--- src/rtl/sad_ctrl.sv ---
// sad_ctrl: block sum-of-absolute-differences controller; define SAD_SATURATE_EN for a clamping accumulator with sticky ovf
module abs_diff #(parameter int W = 4) (
  input  logic [W-1:0] a,
  input  logic [W-1:0] b,
  output logic [W-1:0] d
);
  logic [W:0] s;
  assign s = {1'b0, a} - {1'b0, b};
  assign d = s[W] ? -s[W-1:0] : s[W-1:0];
endmodule

module sad_ctrl #(
  parameter int LEN_W = 5,
  parameter int ACC_W = 8
) (
  input  logic             clk,
  input  logic             rst,
  input  logic             start,
  input  logic [LEN_W-1:0] len,
  input  logic             in_valid,
  output logic             in_ready,
  input  logic [3:0]       A,
  input  logic [3:0]       B,
  output logic             busy,
  output logic             done,
  output logic [ACC_W-1:0] sad,
  output logic             ovf
);
  localparam logic [1:0] IDLE = 2'd0, RUN = 2'd1, DONE = 2'd2;
  logic [1:0] state;
  logic [LEN_W-1:0] rem;
  logic [3:0] d;
  logic acc, go;
  abs_diff #(.W(4)) u_abs (.a(A), .b(B), .d(d));
  assign in_ready = state == RUN;
  assign busy = state == RUN;
  assign done = state == DONE;
  assign acc = in_valid & in_ready;
  assign go = (state == IDLE) & start;
  // block sequencing: length latched on start, counted down per accepted pair
  always_ff @(posedge clk or posedge rst)
    if (rst) begin
      state <= IDLE;
      rem <= '0;
    end else begin
      case (state)
        IDLE: if (start) begin
          rem <= len;
          state <= (len == '0) ? DONE : RUN;
        end
        RUN: if (acc) begin
          rem <= rem - 1'b1;
          state <= (rem == LEN_W'(1)) ? DONE : RUN;
        end
        default: state <= IDLE;
      endcase
    end
`ifdef SAD_SATURATE_EN
  logic [ACC_W:0] sum;
  assign sum = {1'b0, sad} + (ACC_W+1)'(d);
  // accumulator clamps at full scale; ovf latches on the first carry-out
  always_ff @(posedge clk or posedge rst)
    if (rst) begin
      sad <= '0;
      ovf <= 1'b0;
    end else if (go) begin
      sad <= '0;
      ovf <= 1'b0;
    end else if (acc) begin
      sad <= sum[ACC_W] ? '1 : sum[ACC_W-1:0];
      ovf <= ovf | sum[ACC_W];
    end
`else
  assign ovf = 1'b0;
  // accumulator wraps modulo its width
  always_ff @(posedge clk or posedge rst)
    if (rst) sad <= '0;
    else if (go) sad <= '0;
    else if (acc) sad <= sad + ACC_W'(d);
`endif
endmodule

--- config.mk ---
export PLATFORM = asap7
export DESIGN_NAME = sad_ctrl
export DESIGN_NICKNAME = d
export VERILOG_FILES = /design/src/rtl/sad_ctrl.sv
export SDC_FILE = /design/constraint.sdc
export NUM_CORES = 1
export LEC_CHECK = 0
export BUFFER_PORTS_ARGS = -buffer_cell BUFx2_ASAP7_75t_R
export CORE_ASPECT_RATIO = 0.5
export CORE_UTILIZATION = 40
export CORNER = TC
export DETAILED_ROUTE_END_ITERATION = 10
export GPL_TIMING_DRIVEN = 0
export PLACE_DENSITY = 0.63
export SLEW_MARGIN = 20
export SYNTH_ARGS = -nofsm -noshare
export SYNTH_HDL_FRONTEND = slang
export SYNTH_SLANG_ARGS = --single-unit
export TNS_END_PERCENT = 100
--- constraint.sdc ---
# times in ps, capacitances in fF
create_clock -name clk -period 630 [get_ports clk]
set_input_delay 63 -clock clk [delete_from_list [all_inputs] [get_ports clk]]
set_output_delay 63 -clock clk [all_outputs]
set_load 1 [all_outputs]
== Word-level counts from Yosys, hierarchy flattened ==
Cells that the tools add are included.
Storage, ports and cells
  input port bits: 17
  output and inout bits: 12
  word-level logic and storage cells: 31
  register bits after elaboration: 15
Operators by class
  reductions and logical operators: 6
  equal/unequal tests: 5
  mux-type cells: 11
  bitwise logic cells: 2
  add/subtract/negate cells: 4
Operators by type and width (number)
  $mux 8: 2
  $mux 5: 2
  $pmux 5 s2: 1
  $add 8x4->8: 1
  $mux 2: 4
  $eq 5x1->1 const B: 1
  $logic_not 5->1: 1
  $sub 4x4->5: 1
  $sub 5x1->5 const B: 1
  $mux 4: 1
  $neg 4->4: 1
  $pmux 2 s2: 1
  $reduce_bool 2->1: 2
  $reduce_and 3->1: 1
  $and 1x1->1: 2
  $eq 2x1->1 const B: 1
  $eq 2x2->1 const B: 1
  $logic_not 2->1: 1
  $ne 2x1->1 const B: 1
  $ne 2x2->1 const B: 1
  $reduce_and 2->1: 1

== Longest topological paths before layout ==
Gate-level depths: netlist of the first run.
  depth after elaboration: 6
  gate-level depth with buffers: 13
  depth with buffers taken out: 13

== Cells and area by module ==
A second synthesis of the first run with hierarchy kept.
Unflattened totals
  cells, all modules: 149
  area total of the unflattened synthesis: 19.493 um^2
Modules (own cells, without submodules)
  sad_ctrl: cells each 116, area each 15.776 um^2, instances 1, sequential area each 5.686 um^2
  abs_diff: cells each 33, area each 3.718 um^2, instances 1, sequential area each 0.000 um^2

== Least setup slack after synthesis of the first run ==
No wires, ideal clock.
  path type: input -> register
  from: input port A[0]
  to: register sad[6]
  buffers on the path: 0
  slack: 181.6 ps
  stages: 13
  data arrival time: 423.8 ps
  required time: 605.3 ps
  setup time: 24.7 ps
  cells stage by stage: INVx1 -> AND2x2 -> FAx1 -> INVx1 -> MAJx2 -> MAJx2 -> AND2x2 -> XNOR2x2 -> FAx1 -> MAJx2 -> MAJx2 -> OR5x1 -> OAI21x1
On the way
  cells in the longest elaborated chain, start to end: 6
Ends and longest elaborated chain
  from (decl): RTL line 22  | input logic [3:0] A,
  $sub 4x4->5 *: RTL line 8  | assign s = {1'b0, a} - {1'b0, b};
  $neg 4->4: RTL line 9  | assign d = s[W] ? -s[W-1:0] : s[W-1:0];
  $mux 4 *: RTL line 9
  $add 8x4->8 *: RTL line 79  | else if (acc) sad <= sad + ACC_W'(d);
  $mux 8 *: RTL line 79
  $mux 8 *: RTL line 78  | else if (go) sad <= '0;
  to (signal assigned): RTL line 79
  to (decl): RTL line 26  | output logic [ACC_W-1:0] sad,
Mark *: on every way between the ends. The rest lies on a longest branch, timed or not. The select of a mux whose other input is x is not followed.
A chain may end at the register's enable or synchronous reset.

== Worst setup path after layout of the first run ==
Ends and elaborated chain as after synthesis.

==> results.ini, run 1 <==
[drt]
m2Wirelength_um = 164
ant_nets = 0
drc = 0
viasPerCell = 6.50
vias = 1580
wirelength_um = 382
dr_wl_m4_um = 24
firstDrtPassIters = 3
drt_iter0_markers = 36
wl_per_cell_um = 1.57
wl_m3_um = 182

[worst_setup_path]
reg2reg_depth = 9
critPathKind = in2reg
crit_top_cell = MAJx2
cp_cell_sequence = BUFx2, INVx1, AND2x2, FAx1, INVx1, MAJx2, MAJx2, AND2x2, XNOR2x2, FAx1, MAJx2, MAJx2, OR5x1, OAI21x1
critPathSlowestCell = OR5x1
r2r_end = sad[7]$_DFFE_PP0P_
critPathMaxFanout = 5
cp-end-kind = flop
cp.required_ps = 656
cpPeakStageDelay_ps = 53
startpoint = A[0]
arrival_ps = 463
start_kind = primary input
r2r_slack_ps = 289
reg2reg_from = state[0]$_DFFE_PP0P_

[place]
dp_cells = 239
port_buffers = 26
dp_hpwl_um = 304
place_congestion = 0.498
place_area_sq_um = 23.8

[global_route]
grt_max_degree = 16
grt_overflow = 0
grt_pass1_vias = 1508
grt_first_pass_wirelength_um = 660
grt_use_total_pct = 5.79

[floorplan]
core_sq_um = 48.6
die_w_um = 12.1
rows = 18
dieHeight_um = 7.03
start_util_pct = 41.7
io_pins = 29
die_area_sq_um = 84.8

[pwr]
powerDensity_nw_per_um2 = 8430
power.internal_w = 0.000113
seq_power_share_pct = 28.7
p_leak_nw = 16.5
ir_worst_vdd_mv = 2.97
pwr-share-comb_pct = 63.5
power.switching_w = 0.0000904
switching_share_pct = 44.5
clock_power_share_pct = 7.8

[sta]
fin_skew_ps = 3.61
fmax_mhz = 2290
grt_setup_unrepaired = no
finalSetupTns_ps = 0
finalHoldViolCount = 0
max-slew-margin-rel_pct = 58.6
drv_slew = 0
finalCritPeriodShare_pct = 69.3
finalSetupViolations = 0
post-route-min-period_ps = 437
worst_pin_slew_ps = 132
holdWs_ps = 38.1

[synthesis]
synthCells = 163
yosys.area.top_type = DFFASRHQNx1
synthTopCellsByArea = DFFASRHQNx1 (28%), AND3x1 (6.0%), INVx1 (5.0%), AO21x1 (4.3%), OAI21x1 (4.0%)
async_flop_share_pct = 100
synth_seq_cells = 15
netlist_area_sq_um = 20.3
ys_seq_area_share_pct = 28.1
synth_most_common_cell = INVx1
ys_types = 39
syn_area_per_cell_sq_um = 0.124
ys.flop_type = DFFASRHQNx1
post-synth-top-area-fraction_pct = 28.1
synthTopCellsByCount = INVx1 (23), DFFASRHQNx1 (15), AND3x1 (14)
yosys_warnings = 1

[hold_path]
holdPathEnd = rem[1]$_DFFE_PP0P_
hold_path_startpoint = len[1]
whs_path_depth = 3
hold_class = in2reg

[layout]
multi_input_area_sq_um = 12.7
antenna_cells = 0
layout-drive-gt1-share_pct = 35.3
fillers = 289
layout.nets = 228
fin_area_sq_um = 24.1
syn2layout_area_growth_pct = 19.0
layout.area.seq_sq_um = 5.69
final_cells = 243

[status]
outcome = finished, final reports clean

[clock_network]
cts_hold_buf = 0
cts_tree = done
cts_max_level = 1
cts.sinks = 15
cts_buffer_depth = 2
cts_root_buf = BUFx2
cts_buffers = 3
cts-resized-gates = 0
post-cts-setup-buffer-count = 0
clock_latency_ps = 44
clkTransAtPathRegs_ps = 29

[flow_run]
maxCapViolCount = 0

metrics by stage:
step / util, % / power (W) / setup slack (ps)
4_1_cts: 49.6 / 0.000204 / 192
3_3_place_gp: 49.0 / 0.000187 / 144
2_1_floorplan: - / 0.000167 / 182
6_report: 49.6 / 0.000203 / 193
3_5_place_dp: 49.0 / 0.000189 / 139
5_1_grt: 49.6 / 0.000212 / 179
power groups by stage:
stage                     Combinational (W)  Clock (W)  Sequential (W)
after detailed placement           0.000130          0       0.0000591
after CTS                          0.000129  0.0000162       0.0000584
after floorplan                    0.000109          0       0.0000573
final                              0.000129  0.0000158       0.0000584
after global routing               0.000136  0.0000169       0.0000593
after global placement             0.000128          0       0.0000590
cells by family after synthesis:
| family | count (synthesis) | share of synthesized area, % |
|---|---|---|
| other | 2 | 0.432 |
| adder cells (fa/ha/maj) | 9 | 6.91 |
| flip-flops | 15 | 28.1 |
| AND/OR/NAND/NOR | 60 | 27.7 |
| AO/OA/AOI/OAI | 37 | 21.5 |
| buffers and inverters | 32 | 9.00 |
| XOR/XNOR | 8 | 6.41 |
worst max path at each step:
stage,endpoint,slack (ps)
2_1_floorplan,sad[6]$_DFFE_PP0P_,182
3_3_place_gp,sad[6]$_DFFE_PP0P_,144
3_5_place_dp,sad[6]$_DFFE_PP0P_,139
4_1_cts,sad[6]$_DFFE_PP0P_,192
5_1_grt,sad[6]$_DFFE_PP0P_,179
6_report,sad[6]$_DFFE_PP0P_,193
worst max-delay path, delay by kind of cell:
kind	cells	cell delay, ps
buf+inv	3	46
fa+ha+maj	6	216
compound gates	1	10
xor+xnor	1	31
simple gates	3	95
flip-flops by register name, indices dropped and copies added (netlist names):
register and cells:
rem 5, sad 8, state 2
placed cells by master (no fill, tap or decap), types with 4 or more instances in the layout:
master	instances
BUFx2	33
INVx1	23
DFFASRHQNx1	15
TIEHIx1	15
AND3x1	14
AO21x1	10
AND2x2	9
NAND2x1	8
OR3x1	8
OAI21x1	7
MAJx2	6
XNOR2x2	5
NOR2x1	5
OR2x2	4
OA211x2	4
AND4x1	4
AOI22x1	4
per-layer routing:
layer | up-vias | part of all wire [%] | global-route usage [%]
M4 | 14 | 6.3 | 1.72
M7 | - | 0 | 0
M3 | 73 | 48 | 11.1
M5 | 0 | 2.9 | 1.53
M6 | 0 | 0 | 0
M1 | 629 | - | -
M2 | 864 | 43 | 13.8
cell type report:
cell class / instances / share of cell area, %
sequential: 15 / 23.6
tap: 36 / 4.36
clock buffer: 4 / 1.21
timing repair buffer: 26 / 7.86
inverter: 25 / 4.84
buffer: 7 / 2.72
multi-input combinational: 114 / 52.5
tie: 16 / 2.90
Power figures use the tool's default switching activity.
==> run 2: changes to the inputs <==
--- a/config.mk
+++ b/config.mk
@@ -11,7 +11,7 @@
 export CORNER = TC
 export DETAILED_ROUTE_END_ITERATION = 10
 export GPL_TIMING_DRIVEN = 0
-export PLACE_DENSITY = 0.63
+export PLACE_DENSITY = 0.65
 export SLEW_MARGIN = 20
 export SYNTH_ARGS = -nofsm -noshare
 export SYNTH_HDL_FRONTEND = slang
==> constraint.sdc (replaced) <==
# times in ps, capacitances in fF
create_clock -name clk -period 400 [get_ports clk]
set_input_delay 40 -clock clk [delete_from_list [all_inputs] [get_ports clk]]
set_output_delay 40 -clock clk [all_outputs]
set_load 1 [all_outputs]
==> run 2 against run 1 <==
  * Sequential cell count stayed put
  * Critical path depth is the same
  * Highest routed layer unchanged
  * First-iteration DRC count shrank 47%
  * Non-clock buffer count grew 4
  * Sequential share of layout area fell by 0.50 points
  * Final cell count up 1.6%
  * Count of clock-buffer cells in the layout fell by 1
==> results.ini, run 2 (synthesis results as in run 1) <==
[status]
outcome = finished, final reports clean

[place]
dp_hpwl_um = 308
place_area_sq_um = 24.0
place_congestion = 0.505
port_buffers = 26

[drt]
firstDrtPassIters = 2
wl_per_cell_um = 1.54
wirelength_um = 381
wl_m3_um = 179
drc = 0
ant_nets = 0
drt_iter0_markers = 19
m2Wirelength_um = 157
vias = 1624
viasPerCell = 6.57
dr_wl_m4_um = 28

[clock_network]
clock_latency_ps = 46
cts_buffer_depth = 2
cts_max_level = 1
cts.sinks = 15
cts_tree = done
clkTransAtPathRegs_ps = 30
cts_buffers = 3
cts_root_buf = BUFx2

[sta]
drv_slew = 0
grt_setup_unrepaired = no
worst_pin_slew_ps = 134
fin_skew_ps = 4.77
finalCritPeriodShare_pct = 96.4
post-route-min-period_ps = 386
max-slew-margin-rel_pct = 58.1
fmax_mhz = 2590
finalHoldViolCount = 0
finalSetupViolations = 0

[layout]
largest-register = sad
layout-drive-gt1-share_pct = 37.0
syn2layout_area_growth_pct = 21.6
mostFrequentLayoutCell = BUFx2
largest_reg_flops = 8
final_cell_mix = BUFx2 (32), INVx1 (22), DFFASRHQNx1 (15), TIEHIx1 (15), AND3x1 (14)
fin_area_sq_um = 24.6
antenna_cells = 0
layout.nets = 232
fillers = 293
reg_top3 = sad x8, rem x5, state x2
layout.area.seq_sq_um = 5.69
multi_input_area_sq_um = 12.7

[worst_setup_path]
start_kind = primary input
critPathMaxFanout = 5
r2r_slack_ps = 57
critPathKind = in2reg
cp.required_ps = 427
cp-end-kind = flop
arrival_ps = 412

[pwr]
ir_worst_vdd_mv = 3.78
powerDensity_nw_per_um2 = 13100
totalPowerFinal_w = 0.000324
p_leak_nw = 17.3

[flow_run]
maxCapViolCount = 0

[floorplan]
die_area_sq_um = 84.8
die_w_um = 12.1
start_util_pct = 41.7
core_sq_um = 48.6
io_pins = 29
rows = 18
dieHeight_um = 7.03

[global_route]
grt_pass1_vias = 1528
grt_use_total_pct = 5.67
grt_max_degree = 16
grt_first_pass_wirelength_um = 645
grt_overflow = 0

[hold_path]
hold_class = in2reg

-- run 2: worst paths after layout --
path	end	startpoint	depth (start not counted)
worst min register to register	sad[1]$_DFFE_PP0P_	sad[1]$_DFFE_PP0P_	1
max in group asynchronous	rem[2]$_DFFE_PP0P_	rst	2
worst min-delay path	rem[2]$_DFFE_PP0P_	len[2]	3
worst max-delay path	sad[6]$_DFFE_PP0P_	A[0]	14
worst max register to register	sad[7]$_DFFE_PP0P_	state[0]$_DFFE_PP0P_	9
min in group asynchronous	sad[1]$_DFFE_PP0P_	rst	2
-- run 2: final cells by class --
| cell class | instances | share of cell area [%] |
|---|---|---|
| Buffer | 7 | 2.66 |
| Clock buffer | 3 | 0.888 |
| Clock inverter | 1 | 0.355 |
| Inverter | 25 | 5.15 |
| Multi-Input combinational cell | 114 | 51.6 |
| Sequential cell | 15 | 23.1 |
| Tap cell | 36 | 4.26 |
| Tie cell | 16 | 2.84 |
| Timing Repair Buffer | 30 | 9.12 |
-- run 2: what timing repair did --
action,CTS,global route
setup endpoints to repair,1,0
hold buffers,0,0
resized for setup,0,0
setup buffers,4,0
-- run 2: per-stage QoR --
stage                     hold WS, ps  setup slack [ps]  cells  util, %  TNS [ps]
after detailed placement         57.1             -65.0    239     49.4      -241
after global placement           58.1             -57.8    239     49.4      -191
after global routing             11.7              6.17    247     50.7         0
after floorplan                  47.8             -9.24    177        -     -9.24
final                            14.1              14.4    247     50.7         0
after CTS                        13.2              15.6    247     50.7         0
-- run 2: report_power, final --
part	total [W]	switching, W	internal [W]
Combinational	0.000206	0.000107	0.0000992
Sequential	0.0000918	0.0000217	0.0000701
Clock	0.0000257	0.0000167	0.00000897
Total	0.000324	0.000145	0.000178
-- run 2: critical path, cell delays in order --
cell and delay [ps]:
BUFx2 26, INVx8 9, AND2x4 18, FAx1 26, INVx1 18, MAJx2 36
MAJx2 31, AND2x2 22, XNOR2x2 30, FAx1 25, MAJx2 37, MAJx2 36
OR5x1 45, OAI21x1 10
-- run 2: metal layers --
| metal | part of all wire, % | global-route usage (%) | vias up |
|---|---|---|---|
| M7 | 0 | 0 | - |
| M6 | 0 | 0 | 0 |
| M5 | 3.9 | 2.19 | 0 |
| M4 | 7.3 | 1.30 | 17 |
| M3 | 47 | 11.0 | 76 |
| M2 | 41 | 13.2 | 893 |
| M1 | - | - | 638 |
==> run 3: changes to the inputs <==
--- a/config.mk
+++ b/config.mk
@@ -5,8 +5,10 @@
 export SDC_FILE = /design/constraint.sdc
 export NUM_CORES = 1
 export LEC_CHECK = 0
+export ABC_AREA = 1
 export BUFFER_PORTS_ARGS = -buffer_cell BUFx2_ASAP7_75t_R
 export CORE_ASPECT_RATIO = 0.5
+export CORE_MARGIN = 1.2
 export CORE_UTILIZATION = 40
 export CORNER = TC
 export DETAILED_ROUTE_END_ITERATION = 10
==> run 3 against run 2 <==
  * Critical endpoint is now sad[4]$_DFFE_PP0P_
  * First-iteration DRC count shrank 16%
  * Clock power decreased by 3%
  * Core utilization is 0.31 points higher
  * Maximum frequency increased by 3.4%
  * Register-to-register slack gained 6 ps
  * Routed wire length down 5.0%
  * Sequential cell count did not move
  * Critical path type unchanged
==> results.ini, run 3 <==
[synthesis]
post-synth-top-area-fraction_pct = 27.3
syn_area_per_cell_sq_um = 0.123
yosys.area.top_type = DFFASRHQNx1
yosys_warnings = 1
ys.flop_type = DFFASRHQNx1
synth_seq_cells = 15
async_flop_share_pct = 100
netlist_area_sq_um = 20.8
ys_types = 31
synth_most_common_cell = INVx1
synthTopCellsByArea = DFFASRHQNx1 (27%), AOI21x1 (7.8%), OAI21x1 (7.3%), INVx1 (6.9%), NOR2x1 (4.2%)
ys_seq_area_share_pct = 27.3
synthTopCellsByCount = INVx1 (33), DFFASRHQNx1 (15), AOI21x1 (14)
synthCells = 169

[clock_network]
cts.sinks = 15
cts-resized-gates = 0
clock_latency_ps = 43
cts_buffers = 3
clkTransAtPathRegs_ps = 29
cts_buffer_depth = 2
cts_max_level = 1
cts_root_buf = BUFx2
cts_tree = done

[layout]
layout-drive-gt1-share_pct = 31.3
fillers = 270
largest-register = sad
final_cell_mix = BUFx2 (34), INVx1 (32), DFFASRHQNx1 (15), TIEHIx1 (15), AOI21x1 (14)
final_cells = 253
mostFrequentLayoutCell = BUFx2
largest_reg_flops = 8
reg_top3 = sad x8, rem x5, state x2
layout.nets = 238
syn2layout_area_growth_pct = 20.9
antenna_cells = 0

[global_route]
grt_pass1_vias = 1452
grt_first_pass_wirelength_um = 616
grt_use_total_pct = 4.83
grt_max_degree = 16
grt_overflow = 0

[worst_setup_path]
critPathKind = in2reg
critPathMaxFanout = 6
cp.required_ps = 425
start_kind = primary input
arrival_ps = 398
cp-end-kind = flop

[pwr]
ir_worst_vdd_mv = 4.89
p_leak_nw = 16.7
powerDensity_nw_per_um2 = 12500

[flow_run]
maxCapViolCount = 0

[sta]
setup_slack_ps = 27.1
finalSetupViolations = 0
drv_slew = 0
post-route-min-period_ps = 373
finalCritPeriodShare_pct = 93.2
holdWs_ps = 14.4
fin_skew_ps = 3.32
max-slew-margin-rel_pct = 58.8
grt_setup_unrepaired = no
finalHoldViolCount = 0
worst_pin_slew_ps = 132
fmax_mhz = 2680
finalSetupTns_ps = 0

[drt]
viasPerCell = 6.02
ant_nets = 0
vias = 1522
drt_iter0_markers = 16
wl_per_cell_um = 1.43
firstDrtPassIters = 3
drc = 0
wirelength_um = 362

[place]
place_congestion = 0.516
dp_cells = 246
dp_hpwl_um = 313
port_buffers = 27
pre_cts_slack_ps = -97.9

[hold_path]
hold_class = in2reg

[floorplan]
rows = 18
start_util_pct = 42.2
dieHeight_um = 7.50
io_pins = 29
die_area_sq_um = 94.6
core_sq_um = 49.3
die_w_um = 12.6

[status]
outcome = finished, final reports clean

[run 3: changes by cell type after synthesis, moves of 5 or more]
cell     delta
NOR2x1      +5
AND2x2      -7
INVx1      +10
AOI21x1    +13
MAJx2       -6
AND3x1      -7
INVx2       +8
OAI21x1     +6
[run 3: critical path, cell delays in order]
cell,delay [ps]
BUFx2,26
INVx8,10
NOR2x2,11
FAx1,22
BUFx3,28
NOR2x1,17
INVx2,11
NAND2x1,9
OAI21x1,40
NAND2x1,20
OAI21x1,18
FAx1,39
AOI21x1,31
NAND2x2,16
AOI21x1,25
OAI21x1,16
AOI21x1,15
[run 3: through the flow]
stage,utilization (%),total power (W),instance area (sq um)
after floorplan,-,0.000255,21.6
after global placement,49.9,0.000289,24.6
after detailed placement,49.9,0.000291,24.6
after CTS,50.7,0.000316,25.0
after global routing,51.0,0.000331,25.2
final,51.0,0.000315,25.2
[run 3: cell type report]
| cell class | count | area (sq um) | share of cell area (%) |
|---|---|---|---|
| multi-input cells | 107 | 12.9 | 51.2 |
| flip-flops and latches | 15 | 5.69 | 22.6 |
| repair buffers | 30 | 2.23 | 8.86 |
| inverters | 42 | 2.10 | 8.34 |
| well taps | 36 | 1.05 | 4.17 |
| tie cells | 16 | 0.700 | 2.78 |
| clock buffers | 4 | 0.292 | 1.16 |
| plain buffers | 3 | 0.219 | 0.869 |
[run 3: worst paths after layout]
kind	startpoint	endpoint	cells after the start	slack, ps
hold reg to reg	rem[4]$_DFFE_PP0P_	rem[4]$_DFFE_PP0P_	1	58
min in group asynchronous	rst	state[1]$_DFFE_PP0P_	2	23
max in group asynchronous	rst	sad[1]$_DFFE_PP0P_	2	351
setup reg to reg	state[0]$_DFFE_PP0P_	sad[7]$_DFFE_PP0P_	7	63
setup / recovery	B[0]	sad[4]$_DFFE_PP0P_	17	27
hold / removal	len[0]	rem[0]$_DFFE_PP0P_	3	14
[run 3: metal layers]
metal	share of wire (%)	global-route usage, %	routed length [um]
M6	0	0	0
M4	6.1	1.62	22
M5	4.7	1.72	17
M2	43	10.8	154
M3	46	9.37	168
M7	0	0	0
[run 3: where the power goes]
group | internal [W] | switching, W
registers | 0.0000727 | 0.0000177
clock network | 0.0000102 | 0.0000147
logic | 0.0000810 | 0.000118
total | 0.000164 | 0.000151
[run 3: logic make-up (layout without fill, tap and decap cells)]
kind of cell,Yosys count,count (layout),share of synthesized area [%]
flip-flops,15,15,27.3
AO/OA/AOI/OAI,48,48,27.5
XOR/XNOR,8,8,6.16
buffers and inverters,45,79,10.6
other,2,16,0.420
AND/OR/NAND/NOR,48,48,25.1
adder cells (fa/ha/maj),3,3,2.94
[run 3: timing repair]
action / 4_1_cts / 5_1_grt
pin swaps: 1 / 2
endpoints found under the hold margin: 0 / 0
setup endpoints to repair: 6 / 4
setup buffers: 1 / 2
hold buffers: 0 / 0
